## src/rtl/game_tick_gen_pkg.sv

```systemverilog
// game_tick_pkg: shared defaults and helpers for the game tick generator.
// Contents: default 640x480 last-pixel addresses, default widths, the
// per-channel state type and eff_period() (maps a period of 0 to 1).
package game_tick_pkg;

    localparam int unsigned DEF_X_W      = 10;
    localparam int unsigned DEF_Y_W      = 10;
    localparam int unsigned DEF_LAST_X   = 639;
    localparam int unsigned DEF_LAST_Y   = 479;
    localparam int unsigned DEF_NUM_CH   = 2;
    localparam int unsigned DEF_PERIOD_W = 4;
    localparam int unsigned DEF_CNT_W    = 8;

    typedef enum logic {
        CH_IDLE  = 1'b0,
        CH_COUNT = 1'b1
    } ch_state_t;

    // Frames per tick; a programmed 0 behaves like 1.
    function automatic int unsigned eff_period(input int unsigned period);
        return (period == 0) ? 1 : period;
    endfunction

endpackage

```

## src/rtl/game_tick_gen_if.sv

```systemverilog
// game_tick_gen_if: scan coordinates, per-channel configuration and tick
// outputs of the game tick generator.
//   master: drives x_in, y_in, period_in, enable_in (and pause_in), reads outputs
//   slave : the generator itself
// Optional macro GAME_TICK_PAUSE_EN adds pause_in.
interface game_tick_gen_if
    import game_tick_pkg::*;
#(
    parameter int unsigned X_W      = DEF_X_W,
    parameter int unsigned Y_W      = DEF_Y_W,
    parameter int unsigned NUM_CH   = DEF_NUM_CH,
    parameter int unsigned PERIOD_W = DEF_PERIOD_W,
    parameter int unsigned CNT_W    = DEF_CNT_W
) ();

    logic [X_W-1:0]             x_in;
    logic [Y_W-1:0]             y_in;
    logic [NUM_CH*PERIOD_W-1:0] period_in;
    logic [NUM_CH-1:0]          enable_in;
`ifdef GAME_TICK_PAUSE_EN
    logic                       pause_in;
`endif
    logic                       frame_end_out;
    logic [NUM_CH-1:0]          tick_out;
    logic [NUM_CH*CNT_W-1:0]    tick_cnt_out;

    modport master (
`ifdef GAME_TICK_PAUSE_EN
        output pause_in,
`endif
        output x_in, y_in, period_in, enable_in,
        input  frame_end_out, tick_out, tick_cnt_out
    );

    modport slave (
`ifdef GAME_TICK_PAUSE_EN
        input  pause_in,
`endif
        input  x_in, y_in, period_in, enable_in,
        output frame_end_out, tick_out, tick_cnt_out
    );

endinterface

```

## src/rtl/game_tick_gen_channel.sv

```systemverilog
// game_tick_channel: one tick channel. Counts frame ends and emits a
// one-cycle tick every eff_period(i_period) frame ends, with a wrap-around
// tick counter.
//   in_clk, reset : clock, asynchronous active-high reset
//   i_frame_end   : registered one-cycle frame-end pulse
//   i_period      : frames per tick (0 treated as 1)
//   i_enable      : channel enable; disabled clears the frame count
//   i_pause       : freeze frame count and tick count
//   o_tick        : one-cycle tick
//   o_tick_cnt    : number of ticks issued, modulo 2^CNT_W
module game_tick_channel
    import game_tick_pkg::*;
#(
    parameter int unsigned PERIOD_W = DEF_PERIOD_W,
    parameter int unsigned CNT_W    = DEF_CNT_W
) (
    input  logic                in_clk,
    input  logic                reset,
    input  logic                i_frame_end,
    input  logic [PERIOD_W-1:0] i_period,
    input  logic                i_enable,
    input  logic                i_pause,
    output logic                o_tick,
    output logic [CNT_W-1:0]    o_tick_cnt
);

    ch_state_t           w_state;
    logic [PERIOD_W-1:0] w_last_fcnt;
    logic [PERIOD_W-1:0] r_fcnt;
    logic                r_tick;
    logic [CNT_W-1:0]    r_tick_cnt;

    always_comb begin
        w_state     = (i_enable && !i_pause) ? CH_COUNT : CH_IDLE;
        w_last_fcnt = PERIOD_W'(eff_period(32'(i_period)) - 1);
    end

    // '>=' so that lowering the period below the current count ticks on
    // the very next frame end instead of running around the counter.
    always_ff @(posedge in_clk or posedge reset) begin
        if (reset) begin
            r_fcnt     <= '0;
            r_tick     <= 1'b0;
            r_tick_cnt <= '0;
        end else begin
            r_tick <= 1'b0;
            case (w_state)
                CH_COUNT: begin
                    if (i_frame_end) begin
                        if (r_fcnt >= w_last_fcnt) begin
                            r_fcnt     <= '0;
                            r_tick     <= 1'b1;
                            r_tick_cnt <= r_tick_cnt + CNT_W'(1);
                        end else begin
                            r_fcnt <= r_fcnt + PERIOD_W'(1);
                        end
                    end
                end
                CH_IDLE: begin
                    // Pause freezes the count; only a disable clears it.
                    if (!i_enable) begin
                        r_fcnt <= '0;
                    end
                end
                default: r_fcnt <= '0;
            endcase
        end
    end

    assign o_tick     = r_tick;
    assign o_tick_cnt = r_tick_cnt;

endmodule

```

## src/rtl/game_tick_gen.sv

```systemverilog
// game_tick_gen: multi-channel game tick generator. Detects the end of each
// displayed frame from the scan coordinates and drives NUM_CH independently
// programmable tick channels.
//   in_clk : clock
//   reset  : asynchronous, active-high reset
//   bus    : game_tick_gen_if.slave (coordinates, periods, enables, outputs)
// Optional macro GAME_TICK_PAUSE_EN: adds pause_in, which freezes all
// channels while frame_end_out keeps pulsing.
module game_tick_gen
    import game_tick_pkg::*;
#(
    parameter int unsigned X_W      = DEF_X_W,
    parameter int unsigned Y_W      = DEF_Y_W,
    parameter int unsigned LAST_X   = DEF_LAST_X,
    parameter int unsigned LAST_Y   = DEF_LAST_Y,
    parameter int unsigned NUM_CH   = DEF_NUM_CH,
    parameter int unsigned PERIOD_W = DEF_PERIOD_W,
    parameter int unsigned CNT_W    = DEF_CNT_W
) (
    input  logic          in_clk,
    input  logic          reset,
    game_tick_gen_if.slave bus
);

    logic                    w_match;
    logic                    w_pause;
    logic                    r_match;
    logic                    r_frame_end;
    logic [NUM_CH-1:0]       w_tick;
    logic [NUM_CH*CNT_W-1:0] w_tick_cnt;

    always_comb begin
        w_match = (bus.x_in == X_W'(LAST_X)) && (bus.y_in == Y_W'(LAST_Y));
`ifdef GAME_TICK_PAUSE_EN
        w_pause = bus.pause_in;
`else
        w_pause = 1'b0;
`endif
    end

    // r_match resets to 1 so releasing reset on the last pixel does not
    // report a frame end for a frame that was never fully scanned.
    always_ff @(posedge in_clk or posedge reset) begin
        if (reset) begin
            r_match     <= 1'b1;
            r_frame_end <= 1'b0;
        end else begin
            r_match     <= w_match;
            r_frame_end <= w_match & ~r_match;
        end
    end

    for (genvar gi = 0; gi < NUM_CH; gi++) begin : g_ch
        game_tick_channel #(
            .PERIOD_W (PERIOD_W),
            .CNT_W    (CNT_W)
        ) u_ch (
            .in_clk      (in_clk),
            .reset       (reset),
            .i_frame_end (r_frame_end),
            .i_period    (bus.period_in[gi*PERIOD_W +: PERIOD_W]),
            .i_enable    (bus.enable_in[gi]),
            .i_pause     (w_pause),
            .o_tick      (w_tick[gi]),
            .o_tick_cnt  (w_tick_cnt[gi*CNT_W +: CNT_W])
        );
    end

    assign bus.frame_end_out = r_frame_end;
    assign bus.tick_out      = w_tick;
    assign bus.tick_cnt_out  = w_tick_cnt;

endmodule

```

## src/flat_wrapper.sv

```systemverilog
// flat-port wrapper written by rule: the top's interface ports become plain ports
module game_tick_gen_flat import game_tick_pkg::*;
#(
    parameter int unsigned X_W      = DEF_X_W,
    parameter int unsigned Y_W      = DEF_Y_W,
    parameter int unsigned LAST_X   = DEF_LAST_X,
    parameter int unsigned LAST_Y   = DEF_LAST_Y,
    parameter int unsigned NUM_CH   = DEF_NUM_CH,
    parameter int unsigned PERIOD_W = DEF_PERIOD_W,
    parameter int unsigned CNT_W    = DEF_CNT_W
)
  (in_clk, reset, bus_x_in, bus_y_in, bus_period_in, bus_enable_in, bus_frame_end_out, bus_tick_out, bus_tick_cnt_out);
  game_tick_gen_if #(.X_W(X_W), .Y_W(Y_W), .NUM_CH(NUM_CH), .PERIOD_W(PERIOD_W), .CNT_W(CNT_W)) bus_i ();
  input  logic in_clk;
  input  logic reset;
  input wire logic [$bits(bus_i.x_in)-1:0] bus_x_in;
  input wire logic [$bits(bus_i.y_in)-1:0] bus_y_in;
  input wire logic [$bits(bus_i.period_in)-1:0] bus_period_in;
  input wire logic [$bits(bus_i.enable_in)-1:0] bus_enable_in;
  output wire logic [$bits(bus_i.frame_end_out)-1:0] bus_frame_end_out;
  output wire logic [$bits(bus_i.tick_out)-1:0] bus_tick_out;
  output wire logic [$bits(bus_i.tick_cnt_out)-1:0] bus_tick_cnt_out;
  assign bus_i.x_in = bus_x_in;
  assign bus_i.y_in = bus_y_in;
  assign bus_i.period_in = bus_period_in;
  assign bus_i.enable_in = bus_enable_in;
  assign bus_frame_end_out = bus_i.frame_end_out;
  assign bus_tick_out = bus_i.tick_out;
  assign bus_tick_cnt_out = bus_i.tick_cnt_out;
  game_tick_gen #(.X_W(X_W), .Y_W(Y_W), .LAST_X(LAST_X), .LAST_Y(LAST_Y), .NUM_CH(NUM_CH), .PERIOD_W(PERIOD_W), .CNT_W(CNT_W)) u_core (.in_clk(in_clk), .reset(reset), .bus(bus_i));
endmodule
```

## config.mk

```make
export PLATFORM = asap7
export DESIGN_NAME = game_tick_gen_flat
export DESIGN_NICKNAME = d
export VERILOG_FILES = /design/src/rtl/game_tick_gen_pkg.sv /design/src/rtl/game_tick_gen_if.sv /design/src/rtl/game_tick_gen_channel.sv /design/src/rtl/game_tick_gen.sv /design/src/flat_wrapper.sv
export SDC_FILE = /design/constraint.sdc
export NUM_CORES = 1
export LEC_CHECK = 0
export BUFFER_PORTS_ARGS = -buffer_cell BUFx2_ASAP7_75t_R
export CAP_MARGIN = 5
export CELL_PAD_IN_SITES_DETAIL_PLACEMENT = 1
export CELL_PAD_IN_SITES_GLOBAL_PLACEMENT = 1
export CORE_MARGIN = 2
export CORE_UTILIZATION = 41
export CORNER = WC
export DETAILED_ROUTE_END_ITERATION = 12
export MAX_ROUTING_LAYER = M5
export PLACE_DENSITY_LB_ADDON = 0.05
export SETUP_SLACK_MARGIN = 10.0
export SLEW_MARGIN = 10
export SYNTH_ARGS = -nofsm -noshare
export SYNTH_HDL_FRONTEND = slang
export SYNTH_SLANG_ARGS = --single-unit
export TNS_END_PERCENT = 20
```

## constraint.sdc

```tcl
# times in ps, capacitances in fF
create_clock -name in_clk -period 550 [get_ports in_clk]
set_input_delay 55 -clock in_clk [delete_from_list [all_inputs] [get_ports in_clk]]
set_output_delay 55 -clock in_clk [all_outputs]
set_load 1 [all_outputs]
```

==> metrics.cfg <==
[worst_setup_path]
cp_data_arrival_time_ps=574
critical-path-slowest-cell=DFFASRHQNx1
path_max_fanout=9
crit_path_cell_trace=OA211x2 -> AO21x1 -> OA21x2 -> OR4x1 -> OR5x1 -> XNOR2x1
cp-end-kind=register
timing.rr.start=u_core.g_ch[0].u_ch.r_fcnt[1]$_DFFE_PP0P_
crit_path_class=reg -> reg
cp.buffers_inverters=0
worst-r2r-cell-count=6
crit_family=simple AND/OR/NAND/NOR gates
worst_r2r_endpoint=u_core.g_ch[0].u_ch.o_tick_cnt[6]$_DFFE_PP0P_
reg2reg_slack_ps=30
cp.depth=6
start_kind=register
worst_ep_required_time_ps=605
critical-path-max-stage-delay_ps=139

[synthesis]
post_synth.cell_area_avg_um2=0.1447
yosys_most_used_dff=DFFASRHQNx1
yosysWarnings=1
synth_compound_gate_area_share=0.1397
synth.lib_cells_used.distinct=27
synthesis.instances=158
synth.ff_latch_count=28
ys_seq_area_frac=0.4643
post_synthesis_simple_gate_area_fraction=0.2015
async_reset_ff_frac=1.000
adder_cell_area_share_of_the_yosys_netlist=0
synth_comb_area_leader=simple AND/OR/NAND/NOR gates
synth_xor_xnor_area_share=0.1084
syn-cell-area_um2=22.86

[final_layout]
antenna-diode-count=0
finalNetCount=269
total_area_of_multi_input_combinational_cells_um2=10.28
layout-drive-gt1-share=0.4025
syn_to_final_growth_pct=28.06
final-seq-area_um2=10.61
final.fill_count=392

[min_path]
startpoint_of_the_most_critical_hold_path=bus_enable_in[1]
worstHoldPathCells=3
hold_path_class=in -> reg
hold_path_end=u_core.g_ch[1].u_ch.o_tick$_DFF_PP0_

[drt]
route.vias.total=1702
route.layer.m2.wl_um=170
viasPerCell=5.869
routed_wire_length_per_instance_um=1.769
wl_m4_um=80
initial_drt_markers=73
dr_wl_m3_um=242
detail_route.drc_violations=0
totalWireLength_um=513
firstDrtPassIters=4
drtAntennaViolNets=0

[clocking]
post_cts_resized=0
cts.path.max_buffers=2
cts_made_buffers=3
tritoncts=built
clkSinkCount=28
post-cts-setup-buffers=0
h-tree-depth=1
clk_transition_reported_paths_ps=79
worstSkewPairLatency_ps=80
cts_hold_buffers=0
clk_root_buffer_cell=BUFx2

[global_routing]
first_global_vias=1737
grt_pass1_wl_um=832
pin_count_of_the_biggest_net_entering_global_routing=29
grt_overflow=0
gr-usage-all-layers=0.06198

[floorplan]
design.core.area_um2=53.93
num_io_pins=51
die_y_um=11.47
std_cell_rows=27
initial_utilization=0.4239
die_w_um=11.47
die_area_um2=131.5

[timing]
timing.setup.tns_ps=0
worst_clock_skew_ps=10.84
min_period_over_period=0.9451
maxClockFrequency_mhz=1924
period_minus_slack_ps=519.8
final_max_slew_viol_count=0
tightest_pin_transition_ps=188.2
report.final.setup_viol=0
rsz0062_at_grt=no
timing.hold.ws_ps=3.899
hold_violations=0
max_slew_margin=0.4119

[run_status]
run_status=complete, no violations

[job]
maxCapViolations=0

[placement]
routabilityCongestion=0.6257
port-buffer-count=50
place.detailed.hpwl_um=431.6

[power]
ir_worst_vdd_v=0.0007969
power_density_mw_per_mm2=2103
leakage_nw=287.8

[report_power, final]
group / total, mW / switching [mW] / internal (mW)
combinational: 0.0109 / 0.00536 / 0.00535
clock: 0.0196 / 0.0145 / 0.00513
sequential: 0.0310 / 0.000682 / 0.0302
total: 0.0616 / 0.0205 / 0.0407
[how the worst max path moves through the flow]
stage | from | to
3_3_place_gp | u_core.g_ch[1].u_ch.r_fcnt[0]$_DFFE_PP0P_ | u_core.g_ch[1].u_ch.o_tick_cnt[5]$_DFFE_PP0P_
2_1_floorplan | u_core.g_ch[1].u_ch.r_fcnt[0]$_DFFE_PP0P_ | u_core.g_ch[1].u_ch.o_tick_cnt[5]$_DFFE_PP0P_
4_1_cts | u_core.g_ch[0].u_ch.r_fcnt[1]$_DFFE_PP0P_ | u_core.g_ch[0].u_ch.o_tick_cnt[6]$_DFFE_PP0P_
6_report | u_core.g_ch[0].u_ch.r_fcnt[1]$_DFFE_PP0P_ | u_core.g_ch[0].u_ch.o_tick_cnt[6]$_DFFE_PP0P_
5_1_grt | u_core.g_ch[0].u_ch.r_fcnt[1]$_DFFE_PP0P_ | u_core.g_ch[0].u_ch.o_tick_cnt[6]$_DFFE_PP0P_
3_5_place_dp | u_core.g_ch[0].u_ch.r_fcnt[1]$_DFFE_PP0P_ | u_core.g_ch[0].u_ch.o_tick_cnt[6]$_DFFE_PP0P_
[worst min-delay path, cell delays in order]
cell,delay (ps)
BUFx2,27
NAND2x1,19
NOR2x1,19
[layout make-up]
cell class	count	share of cell area
Sequential cell	28	0.3625
Inverter	34	0.05129
Tie cell	28	0.04183
Clock buffer	3	0.007470
Tap cell	54	0.05378
Timing Repair Buffer	52	0.1295
Multi-Input combinational cell	90	0.3511
Clock inverter	1	0.002490
[cell usage in the layout, fill, tap and decap left out]
master / instances
INVx1: 33
OA21x2: 6
NAND2x1: 1
NOR2x1: 3
AO21x1: 6
AND4x2: 1
AO32x1: 2
OA31x2: 1
INVx3: 1
OA211x2: 5
XNOR2x2: 10
OR2x4: 1
AND3x1: 6
AND5x1: 3
OR4x1: 5
INVx2: 1
AO211x2: 1
AND2x2: 10
XNOR2x1: 5
BUFx2: 55
AO221x1: 3
OR3x1: 10
TIEHIx1: 28
DFFASRHQNx1: 28
OR5x1: 2
AND4x1: 3
OAI21x1: 3
OR4x2: 3
[synthesized netlist by cell type, types with 3 or more instances]
master        n  share of area
OAI21x1       3          0.015
INVx1        34          0.065
XNOR2x1       5          0.038
OR3x1        10          0.038
AO221x1       3          0.019
AND3x1        6          0.023
AND4x1        3          0.013
NOR2x1        3          0.011
BUFx2         4          0.013
OR4x2         3          0.015
AND2x2       10          0.038
OA211x2       5          0.026
AO21x1        6          0.023
OA21x2        6          0.027
DFFASRHQNx1  28           0.46
XNOR2x2      10          0.070
AND5x1        3          0.015
OR4x1         5          0.022
[through the flow]
stage          setup WS, ps  area, µm²    util  cells  power, mW
2_1_floorplan         57.77      24.04       -    185    0.03794
3_3_place_gp          47.62      28.99  0.5374    286    0.04261
3_5_place_dp          38.39      28.99  0.5374    286    0.04293
4_1_cts               30.53      29.28  0.5428    290    0.06210
5_1_grt               18.23      29.28  0.5428    290    0.06401
6_report              30.19      29.28  0.5428    290    0.06156
[layer usage]
metal / vias to the layer above / track usage / share of wire
M1: 655 / - / -
M2: 922 / 0.08170 / 0.33
M3: 105 / 0.09568 / 0.47
M4: 20 / 0.04179 / 0.16
M5: 0 / 0.01442 / 0.037
M6: 0 / - / 0
M7: - / - / 0
[sequential cells by signal (all words and copies together) (netlist names)]
| signal | cells |
|---|---|
| u_core.g_ch.u_ch.o_tick | 2 |
| u_core.g_ch.u_ch.o_tick_cnt | 16 |
| u_core.r_match | 1 |
| u_core.bus.frame_end_out | 1 |
| u_core.g_ch.u_ch.r_fcnt | 8 |
[cells by family (layout without fill, tap and decap cells)]
group                  count (synthesis)  count (layout)
flip-flops                            28              28
other                                  1              28
AO/OA/AOI/OAI                         27              27
buffers and inverters                 39              90
XOR/XNOR                              15              15
AND/OR/NAND/NOR                       48              48
No activity file was read; power rests on OpenSTA's default activity.
